[config.mk]
export PLATFORM = ihp-sg13g2
export DESIGN_NAME = spectrum_page_renderer
export DESIGN_NICKNAME = d
export VERILOG_FILES = /design/src/rtl/spectrum_page_renderer.sv
export SDC_FILE = /design/constraint.sdc
export NUM_CORES = 1
export LEC_CHECK = 0
export BUFFER_PORTS_ARGS = -buffer_cell sg13g2_buf_1
export CORE_MARGIN = 25
export CORE_UTILIZATION = 25
export CTS_BUF_LIST = sg13g2_buf_8 sg13g2_buf_16
export DETAILED_ROUTE_END_ITERATION = 10
export GPL_ROUTABILITY_DRIVEN = 0
export REMOVE_ABC_BUFFERS = 1
export SLEW_MARGIN = 20
export SYNTH_ARGS = -nofsm -noshare
export SYNTH_HDL_FRONTEND = slang
export SYNTH_SLANG_ARGS = --single-unit
[constraint.sdc]
create_clock -name clk -period 2.3 [get_ports clk]
set_clock_uncertainty 0.15 [all_clocks]
set_input_delay 0.69 -clock clk [delete_from_list [all_inputs] [get_ports clk]]
set_output_delay 0.69 -clock clk [all_outputs]
set_load 0.02 [all_outputs]
[src/rtl/spectrum_page_renderer.sv]
// Renders a 32-bin spectrum frame into 512 OLED page bytes (4 pages x 128 columns,
// horizontal addressing) and streams them over a valid/ready handshake.
module spectrum_page_renderer #(
   parameter int unsigned NUM_BINS  = 32,
   parameter int unsigned MAG_WIDTH = 8
) (
   input  logic                 clk,
   input  logic                 rst,
   input  logic                 bin_wr_en,
   input  logic [4:0]           bin_wr_addr,
   input  logic [MAG_WIDTH-1:0] bin_wr_data,
   input  logic                 frame_commit,
   output logic [7:0]           byte_data,
   output logic                 byte_valid,
   input  logic                 byte_ready,
   output logic                 frame_start,
   output logic                 frame_done,
   output logic                 busy
);

   localparam int unsigned IDX_W   = 9;
   localparam int unsigned H_SHIFT = MAG_WIDTH - 5;

   typedef enum logic [1:0] {IDLE, LOAD, PRESENT} state_t;

   state_t                 state, state_nxt;
   logic [MAG_WIDTH-1:0]   bank [2][NUM_BINS];
   logic                   bank_sel;
   logic                   pending;
   logic [IDX_W-1:0]       idx;

   logic                   hs_c, last_c, swap_c;
   logic [4:0]             h_c;
   logic [7:0]             byte_c;
   logic [7:0]             byte_data_nxt;
   logic                   byte_valid_nxt, frame_start_nxt, frame_done_nxt, busy_nxt;

   // Row 8*page+k is lit when row + h reaches 32, i.e. row >= 32-h.
   always_comb begin
      h_c    = 5'(bank[bank_sel][idx[6:2]] >> H_SHIFT);
      byte_c = '0;
      for (int k = 0; k < 8; k++) begin
         byte_c[k] = (6'({idx[8:7], 3'(k)}) + 6'(h_c)) >= 6'd32;
      end
      if (idx[1:0] == 2'd3) begin
         byte_c = '0;
      end
   end

   // State register and registered outputs.
   always_ff @(posedge clk) begin
      if (rst) begin
         state       <= IDLE;
         byte_data   <= '0;
         byte_valid  <= 1'b0;
         frame_start <= 1'b0;
         frame_done  <= 1'b0;
         busy        <= 1'b0;
      end else begin
         state       <= state_nxt;
         byte_data   <= byte_data_nxt;
         byte_valid  <= byte_valid_nxt;
         frame_start <= frame_start_nxt;
         frame_done  <= frame_done_nxt;
         busy        <= busy_nxt;
      end
   end

   // Next-state logic; a commit coinciding with the last handshake chains the next frame.
   always_comb begin
      state_nxt = state;
      hs_c      = (state == PRESENT) && byte_ready;
      last_c    = hs_c && (idx == 9'd511);
      swap_c    = ((state == IDLE) && frame_commit) || (last_c && (pending || frame_commit));
      case (state)
         IDLE:    if (frame_commit) state_nxt = LOAD;
         LOAD:    state_nxt = PRESENT;
         PRESENT: begin
            if (last_c) begin
               state_nxt = swap_c ? LOAD : IDLE;
            end else if (hs_c) begin
               state_nxt = LOAD;
            end
         end
         default: state_nxt = IDLE;
      endcase
   end

   // Output logic feeding the output registers.
   always_comb begin
      byte_data_nxt   = byte_data;
      byte_valid_nxt  = (state_nxt == PRESENT);
      frame_start_nxt = (state_nxt == PRESENT) && (idx == '0);
      frame_done_nxt  = last_c;
      busy_nxt        = (state_nxt != IDLE);
      if (state == LOAD) begin
         byte_data_nxt = byte_c;
      end
   end

   // Bin banks, bank select, pending commit and byte index.
   always_ff @(posedge clk) begin
      if (rst) begin
         for (int b = 0; b < 2; b++) begin
            for (int i = 0; i < int'(NUM_BINS); i++) begin
               bank[b][i] <= '0;
            end
         end
         bank_sel <= 1'b0;
         pending  <= 1'b0;
         idx      <= '0;
      end else begin
         if (bin_wr_en) begin
            bank[~bank_sel][bin_wr_addr] <= bin_wr_data;
         end
         if (swap_c) begin
            bank_sel <= ~bank_sel;
            pending  <= 1'b0;
         end else if (frame_commit && (state != IDLE)) begin
            pending  <= 1'b1;
         end
         if (hs_c) begin
            idx <= idx + 9'd1;
         end
      end
   end

endmodule

==> flow_summary_export.csv, run 1 <==
group,metric,value,unit
status,status,"completed",
power_and_ir_drop,irDropWorstVdd,6.46,mV
routing,drc_errors,0,
routing,drt_wl_total,65600,um
timing,setup_viol,0,
critical_path,crit_type,"register to register",
timing,finalCritPeriodShare,95.1,%
synthesis,netlist_area,31700,um2
global_routing,use_metal3,9.18,%
critical_path,cp_max_fo,8,
cts,clk_latency,280,ps
timing,finalHoldViolations,0,
die,core,125000,um2
critical_path,ff2ff_setup_slack,110,ps
critical_path,critPathSlowestCell,"mux4_1",
timing,slew_headroom,81.7,%
cts,clock_path_buffers,3,
hold_path,hold_path_class,"register to register",
critical_path,cp_cell_sequence,"buf_8 > buf_2 > mux4_1 > a22oi_1 > a221oi_1 > buf_1 > nor4_1 > nor3_2 > buf_8 > a22oi_1 > a21oi_2",
cts,cts_made_buffers,53,
routing,num_vias,12851,
power_and_ir_drop,p_sw_share,15.6,%
die,die_area,165000,um2
cts,cts_tree,"built",
cts,htree_levels,3,
routing,wirelength_metal2,32000,um
die,start_util,25.4,%
global_routing,busiest_layer,"Metal2",
power_and_ir_drop,seq_power_share,57.2,%
die,die_h,406,um
critical_path,max_stage_delay,300,ps
timing,slew_viol_final,0,
routing,wl_per_cell,30.1,um
placed_design,dpl.cell_count,2116,
routing,drtAntennaViolNets,0,
critical_path,cp_top_family,"compound AO/OA/AOI/OAI gates",
global_routing,grt_usage,5.09,%
power_and_ir_drop,p_per_area,387,nW/um2
job,cap_viol_max_count,0,
synthesis,synth_comb_area_leader,"simple AND/OR/NAND/NOR gates",
routing,drtIter0Drc,628,
synthesis,yosysTopAreaCell,"dfrbpq_1",
placed_design,dp_hpwl,51200,um
routing,dr.pass1.iters,4,
final_layout,antennaDiodeCount,0,
placed_design,post_dp_cell_area,35300,um2
power_and_ir_drop,switching_power,2.30,mW
final_layout,drive_above_1_share,8.67,%
synthesis,yosys-top-cells-area,"dfrbpq_1 53%, o21ai_1 9.2%, mux4_1 8.3%",
synthesis,synth.most_common_cell,"dfrbpq_1",
die,boundaryPins,30,
global_routing,grt_use_metal4,0.0304,%
synthesis,ys.warnings.count,1,
power_and_ir_drop,p_int,12.4,mW
cts,postCtsHoldBufs,0,
final_layout,finalNetCount,2193,
global_routing,antenna_found_initial,0,
die,num_rows,93,
placed_design,port_buffers,26,
global_routing,grt-ovfl-total,0,
critical_path,critPathCaptureType,"register",
cts,cts_root_buffer,"buf_16",
synthesis,ys.flop_type,"dfrbpq_1",
final_layout,stdcell_area,38000,um2
routing,wl_metal3,31900,um
synthesis,synth_area_per_cell,19.0,um2
final_layout,fin_cells,2179,
synthesis,postSynthCellCount,1670,
critical_path,cp_data_arrival_time,2190,ps
die,n_tap_cell,0,
timing,fmax,457,MHz
synthesis,synth-compound-area-share,11.2,%
power_and_ir_drop,power.leakage,5650,nW
power_and_ir_drop,pwr-share-clk,37.3,%
synthesis,synth_cell_types,37,
routing,viasPerCell,5.90,
final_layout,syn_to_final_growth,19.8,%
critical_path,crit_path_start_kind,"register",
critical_path,critPathBufInv,4,
synthesis,netlist_top_cells_count,"345 x dfrbpq_1, 322 x o21ai_1, 259 x nand2_1",
cts,path_clk_slew,30,ps
timing,layout_min_cycle_time,2190,ps
synthesis,synth_seq_area_share,53.3,%
global_routing,use_metal2,11.3,%
synthesis,synth-seq-cells,345,
global_routing,grt_pass1_vias,13555,
critical_path,required,2300,ps
routing,wl_metal4,1510,um
synthesis,yosys.area_share.simple,16.3,%
synthesis,synth-xor-area-share,0.457,%
timing,drv_fanout,0,
cts,clkSinkCount,345,
global_routing,grt_max_degree,9,
synthesis,synth_mux_area_share,12.6,%
power_and_ir_drop,combPwrFrac,5.4,%
die,die_w,406,um
final_layout,fillCellCount,8136,
timing,tightest_slew,459,ps
global_routing,grt_pass1_wl,97800,um
synthesis,synth_top_area_share,53.3,%
[sequential cells by signal, summed over array words and instances (netlist names), named ones only]
register     count
byte_data        8
busy             1
state            1
pending          1
idx              9
bank_sel         1
bank           320
frame_start      1
byte_valid       1
frame_done       1
[worst register-to-register path: stages, from the launching register on]
cell and delay, ps:
dfrbpq_2 250, buf_8 130, buf_2 160, mux4_1 300
a22oi_1 200, a221oi_1 220, buf_1 110, nor4_1 220
nor3_2 80, buf_8 90, a22oi_1 90, a21oi_2 70
[layout make-up]
type                            instances  area, um2  share of cell area (%)
Tie cell                              345       2500                    6.58
Inverter                                9       52.6                   0.138
Multi-Input combinational cell       1121      12900                    33.9
Timing Repair Buffer                  300       3040                    8.00
Clock buffer                           58       2630                    6.92
Sequential cell                       345      16900                    44.5
Clock inverter                          1       5.44                  0.0143
[cell usage in the layout (no fill, tap or decap), types with 17 or more instances in the layout]
cell        n
mux2_1     75
a221oi_1   17
mux4_1     69
nand3_1    17
nor2b_1    18
buf_1     184
buf_2      55
nand2_1   259
buf_16     59
tiehi     345
buf_8      32
nand2b_1   90
nor2_1     74
nand3b_1   86
o21ai_1   322
buf_4      28
dfrbpq_1  344
[power by group through the flow]
stage	clock [mW]	sequential [mW]	combinational, mW
global placement	0	8.49	0.781
detailed placement	0	8.49	0.787
floorplan	0	8.51	0.550
finish	5.50	8.43	0.797
CTS	5.55	8.43	0.789
global route	5.75	8.44	0.865
[layer usage]
layer | vias to the layer above | part of all wire (%)
Metal1 | 6806 | -
Metal2 | 5835 | 49
Metal3 | 199 | 49
Metal4 | 11 | 2.3
Metal5 | - | 0.21
[logic make-up (layout without fill, tap and decap cells)]
group,count (synthesis),count (layout)
flip-flops,345,345
other,1,345
AND/OR/NAND/NOR,592,592
XOR/XNOR,10,10
multiplexers,144,144
buffers and inverters,203,368
AO/OA/AOI/OAI,375,375
[worst paths after layout]
check | start | end | cells after the start
hold reg to reg | bank[1][15] | bank[1][15] | 2
setup / recovery | idx[3] | byte_data[6] | 11
setup reg to reg | idx[3] | byte_data[6] | 11
hold / removal | bank[1][15] | bank[1][15] | 2
[repair_timing]
| action | in CTS | in global routing |
|---|---|---|
| resized for setup | 0 | 7 |
| setup buffers | 0 | 4 |
| endpoints found under the setup margin | 0 | 8 |
[metrics by stage]
stage	setup TNS [ps]	utilization, %	setup slack, ps	total power [mW]	hold slack, ps
2_1_floorplan	-49580	-	-1290	9.06	112
3_3_place_gp	0	28.2	56.8	9.27	122
3_5_place_dp	0	28.2	26.6	9.28	126
4_1_cts	0	30.4	85.0	14.8	133
5_1_grt	-10.5	30.4	-10.5	15.1	144
6_report	0	30.4	113	14.7	129
Power figures use the tool's default switching activity.
==> inputs of run 2 (changes only) <==
==> constraint.sdc (replaced) <==
create_clock -name clk -period 2.65 [get_ports clk]
set_clock_uncertainty 0.15 [all_clocks]
set_input_delay 0.795 -clock clk [delete_from_list [all_inputs] [get_ports clk]]
set_output_delay 0.795 -clock clk [all_outputs]
set_load 0.02 [all_outputs]
==> run 2 against run 1 <==
  * Via count is 1.1% lower
  * Total power is 13% lower
  * Highest routed layer unchanged
  * Register-to-register slack gained 210 ps
  * Routed wire length decreased by 1.1%
  * Die area did not move
==> flow_summary_export.csv, run 2 (synthesized netlist as in run 1, its figures left out) <==
group,metric,value,unit
cts,cts_root_buffer,"buf_16",
cts,cts_made_buffers,53,
global_routing,antenna_found_initial,1,
power_and_ir_drop,p_int,10.7,mW
final_layout,max_flop_register,"bank",
placed_design,port_buffers,26,
timing,slew_headroom,79.2,%
die,n_tap_cell,0,
timing,slew_viol_final,0,
routing,wl_per_cell,30.5,um
timing,fmax,430,MHz
power_and_ir_drop,pwr-share-clk,37.5,%
power_and_ir_drop,seq_power_share,57.3,%
timing,tightest_slew,522,ps
critical_path,cp_top_family,"simple AND/OR/NAND/NOR gates",
power_and_ir_drop,p_per_area,344,nW/um2
final_layout,fin_cells,2126,
critical_path,max_stage_delay,330,ps
timing,rsz0062_at_grt,"no",
timing,tns,0,ps
timing,finalCritPeriodShare,87.7,%
placed_design,dpl.cell_count,2067,
die,die_h,406,um
power_and_ir_drop,switching_power,2.01,mW
global_routing,grt_pass1_vias,13287,
final_layout,reg.largest.list,"bank x320, idx x9, byte_data x8",
power_and_ir_drop,finalPower,12.8,mW
critical_path,critPathBufInv,2,
final_layout,post-route-util,29.6,%
cts,postCtsHoldBufs,0,
die,start_util,25.4,%
critical_path,critPathCaptureType,"register",
routing,drtIter0Drc,647,
critical_path,required,2650,ps
critical_path,cp_data_arrival_time,2330,ps
global_routing,grt_max_degree,9,
timing,drv_fanout,0,
global_routing,grt_usage,5.03,%
critical_path,crit_type,"register to register",
timing,setup_viol,0,
cts,cts_tree,"built",
cts,clock_path_buffers,3,
final_layout,multi_input_area,12900,um2
cts,clkSinkCount,345,
final_layout,final_cell_mix,"345 x dfrbpq_1, 345 x tiehi, 322 x o21ai_1",
job,cap_viol_max_count,0,
routing,num_vias,12704,
cts,htree_levels,3,
power_and_ir_drop,combPwrFrac,5.2,%
final_layout,finalNetCount,2140,
final_layout,fillCellCount,8149,
cts,cts-resized-gates,0,
hold_path,hold_path_class,"register to register",
die,die_area,165000,um2
placed_design,dp_hpwl,50700,um
final_layout,drive_above_1_share,5.74,%
critical_path,cp_max_fo,8,
cts,cts_setup_buffers,0,
die,boundaryPins,30,
timing,finalHoldViolations,0,
critical_path,path_common_cell,"a221oi_1",
final_layout,syn_to_final_growth,16.7,%
routing,dr.pass1.iters,4,
routing,drc_errors,0,
die,num_rows,93,
power_and_ir_drop,p_sw_share,15.8,%
routing,drt_wl_total,64900,um
die,core,125000,um2
power_and_ir_drop,irDropWorstVdd,8.66,mV
critical_path,crit_path_start_kind,"register",
final_layout,antennaDiodeCount,0,
timing,fin_hold_ws,130,ps
global_routing,grt-ovfl-total,0,
status,status,"completed",
critical_path,cp_cell_sequence,"buf_1 > buf_2 > mux4_1 > a221oi_1 > a221oi_1 > nor2_1 > and4_1 > nand3_1 > a21oi_2",
die,die_w,406,um
power_and_ir_drop,power.leakage,5690,nW
global_routing,grt_pass1_wl,96600,um
routing,viasPerCell,5.98,
cts,clk_latency,280,ps
critical_path,critPathSlowestCell,"mux4_1",
final_layout,seq_area,16900,um2
routing,drtAntennaViolNets,0,
final_layout,largest_register_ffs,320,
timing,layout_min_cycle_time,2320,ps
cts,path_clk_slew,20,ps
-- run 2: changes by cell type in the layout (fill, tap and decap cells not counted), moves of 9 or more --
cell   change
buf_8     -23
buf_2     -22
buf_4     -16
buf_1      +9
-- run 2: final timing paths --
path	cells past startpoint	startpoint	slack (ps)	end
setup / recovery	9	idx[2]	330	byte_data[6]
hold / removal	2	bank[1][116]	130	bank[1][116]
setup reg to reg	9	idx[2]	330	byte_data[6]
hold reg to reg	2	bank[1][116]	130	bank[1][116]
-- run 2: layout make-up --
type / count / area share, %
Sequential cell: 345 / 45.6
Multi-Input combinational cell: 1121 / 34.7
Clock buffer: 58 / 7.10
Tie cell: 345 / 6.76
Timing Repair Buffer: 247 / 5.63
Inverter: 9 / 0.142
Clock inverter: 1 / 0.0147
-- run 2: metal layers --
layer | global-route usage (%) | routed length (um) | up-vias
Metal1 | - | - | 6688
Metal2 | 11.3 | 32800 | 5878
Metal3 | 8.97 | 31300 | 134
Metal4 | 0.0380 | 836 | 4
Metal5 | 0 | 37 | -
-- run 2: worst min-delay path, cell delays in order (launching register included) --
cell and delay [ps]:
dfrbpq_1 170, nand2_1 40, o21ai_1 40
-- run 2: power by group through the flow --
stage	sequential, mW	combinational (mW)	clock (mW)
floorplan	7.39	0.477	0
global placement	7.37	0.646	0
detailed placement	7.37	0.651	0
CTS	7.32	0.653	4.83
global route	7.32	0.718	5.00
finish	7.32	0.661	4.79
-- run 2: per-stage QoR --
step / setup slack [ps] / instance area (um2)
after floorplan: -942 / 32300
after global placement: 117 / 34400
after CTS: 360 / 37100
after global routing: 129 / 37100
after detailed placement: 116 / 34400
final: 327 / 37100
==> inputs of run 3 (changes only) <==
--- a/config.mk
+++ b/config.mk
@@ -7,7 +7,7 @@
 export LEC_CHECK = 0
 export BUFFER_PORTS_ARGS = -buffer_cell sg13g2_buf_1
 export CORE_MARGIN = 25
-export CORE_UTILIZATION = 25
+export CORE_UTILIZATION = 31
 export CTS_BUF_LIST = sg13g2_buf_8 sg13g2_buf_16
 export DETAILED_ROUTE_END_ITERATION = 10
 export GPL_ROUTABILITY_DRIVEN = 0
==> run 3 against run 2 <==
  * Total power is essentially flat
  * Core utilization rose by 6.9 points
  * Clock power barely moved
  * Final area hardly changed
  * Highest routed layer unchanged
==> flow_summary_export.csv, run 3 (synthesized netlist as in run 1, its figures left out) <==
group,metric,value,unit
status,status,"completed",
die,die_w,370,um
die,core,101000,um2
power_and_ir_drop,p_per_area,344,nW/um2
final_layout,final_cell_mix,"345 x dfrbpq_1, 345 x tiehi, 322 x o21ai_1",
final_layout,reg.largest.list,"bank x320, idx x9, byte_data x8",
final_layout,stdcell_area,37100,um2
critical_path,crit_path_start_kind,"register",
timing,slew_viol_final,0,
routing,wl_per_cell,31.1,um
hold_path,min_path_cells,2,
timing,fmax,408,MHz
global_routing,grt_pass1_vias,13582,
final_layout,antennaDiodeCount,0,
critical_path,crit_type,"register to register",
timing,tightest_slew,467,ps
final_layout,syn_to_final_growth,16.8,%
routing,drtIter0Drc,784,
final_layout,fillCellCount,6254,
final_layout,drive_above_1_share,5.38,%
critical_path,critPathCaptureType,"register",
routing,wl_metal4,1960,um
routing,wl_metal3,31000,um
power_and_ir_drop,combPwrFrac,5.2,%
timing,layout_min_cycle_time,2450,ps
timing,tns,0,ps
cts,clk_latency,280,ps
power_and_ir_drop,p_int,10.8,mW
global_routing,grt_pass1_wl,99600,um
cts,cts_tree,"built",
hold_path,hold_path_class,"register to register",
critical_path,cp_cell_sequence,"buf_2 > inv_1 > nor3_1 > or4_1 > a221oi_1 > or3_1 > and4_1 > nand3_1 > a21oi_2",
critical_path,r2r_cells,9,
die,n_tap_cell,0,
global_routing,antenna_found_initial,0,
routing,num_vias,13161,
routing,drc_errors,0,
critical_path,max_stage_delay,360,ps
die,die_h,370,um
cts,htree_levels,3,
global_routing,grt-ovfl-total,0,
power_and_ir_drop,p_sw_share,15.7,%
timing,drv_fanout,0,
timing,finalHoldViolations,0,
timing,rsz0062_at_grt,"no",
die,start_util,31.3,%
timing,finalCritPeriodShare,92.5,%
critical_path,critPathSlowestCell,"dfrbpq_1",
global_routing,grt_max_degree,9,
placed_design,dp_hpwl,51000,um
cts,postCtsHoldBufs,0,
cts,clkSinkCount,345,
placed_design,post_dp_cell_area,34400,um2
power_and_ir_drop,power.leakage,4220,nW
power_and_ir_drop,seq_power_share,57.4,%
routing,wirelength_metal2,33500,um
routing,drtAntennaViolNets,0,
cts,cts-resized-gates,0,
die,num_rows,84,
routing,drt_wl_total,66400,um
cts,cts_root_buffer,"buf_16",
final_layout,finalNetCount,2150,
final_layout,max_flop_register,"bank",
cts,cts_setup_buffers,0,
routing,viasPerCell,6.16,
power_and_ir_drop,pwr-share-clk,37.4,%
cts,cts_made_buffers,53,
routing,dr.pass1.iters,4,
critical_path,cp_data_arrival_time,2450,ps
power_and_ir_drop,switching_power,2.01,mW
final_layout,largest_register_ffs,320,
timing,slew_headroom,81.4,%
placed_design,port_buffers,26,
critical_path,cp_max_fo,8,
job,cap_viol_max_count,0,
cts,clock_path_buffers,3,
power_and_ir_drop,finalPower,12.8,mW
global_routing,grt_usage,6.27,%
final_layout,post-route-util,36.6,%
timing,setup_viol,0,
die,die_area,137000,um2
critical_path,required,2650,ps
die,boundaryPins,30,
critical_path,ff2ff_setup_slack,200,ps
cts,path_clk_slew,20,ps
power_and_ir_drop,irDropWorstVdd,28.9,mV
-- run 3: critical path, delay by kind of cell, from the launching register on --
kind            cells  cell delay [ps]
buf+inv             2              480
flops               1              360
compound gates      2              380
simple gates        5              970
-- run 3: final timing paths --
| path | from | end |
|---|---|---|
| worst max-delay path | idx[3] | byte_data[6] |
| worst min-delay path | bank[1][245] | bank[1][245] |
| worst max register to register | idx[3] | byte_data[6] |
| worst min register to register | bank[1][245] | bank[1][245] |
-- run 3: power by group through the flow --
| stage | Combinational [mW] | Sequential [mW] | Clock (mW) |
|---|---|---|---|
| finish | 0.667 | 7.32 | 4.78 |
| global route | 0.723 | 7.33 | 4.99 |
| CTS | 0.658 | 7.32 | 4.81 |
| detailed placement | 0.656 | 7.38 | 0 |
| global placement | 0.648 | 7.37 | 0 |
| floorplan | 0.477 | 7.39 | 0 |
-- run 3: final cells by class --
cell class                      count  area [um2]  area share, %
Clock buffer                       58        2630           7.10
Clock inverter                      1        5.44         0.0147
Inverter                            9        52.6          0.142
Multi-Input combinational cell   1121       12900           34.7
Sequential cell                   345       16900           45.6
Tie cell                          345        2500           6.75
Timing Repair Buffer              257        2100           5.68
-- run 3: metrics by stage --
stage | cells | worst slack [ps] | hold WS, ps
3_3_place_gp | 2077 | 69.9 | 121
2_1_floorplan | 1820 | -942 | 112
6_report | 2136 | 198 | 131
5_1_grt | 2136 | 69.8 | 144
4_1_cts | 2136 | 199 | 134
3_5_place_dp | 2077 | 51.0 | 125
-- run 3: metal layers --
layer	vias to the layer above	global-route usage (%)	share of wire (%)
Metal5	-	0	0.0015
Metal4	2	0.0768	2.9
Metal3	268	10.7	47
Metal2	6173	14.7	50
Metal1	6718	-	-
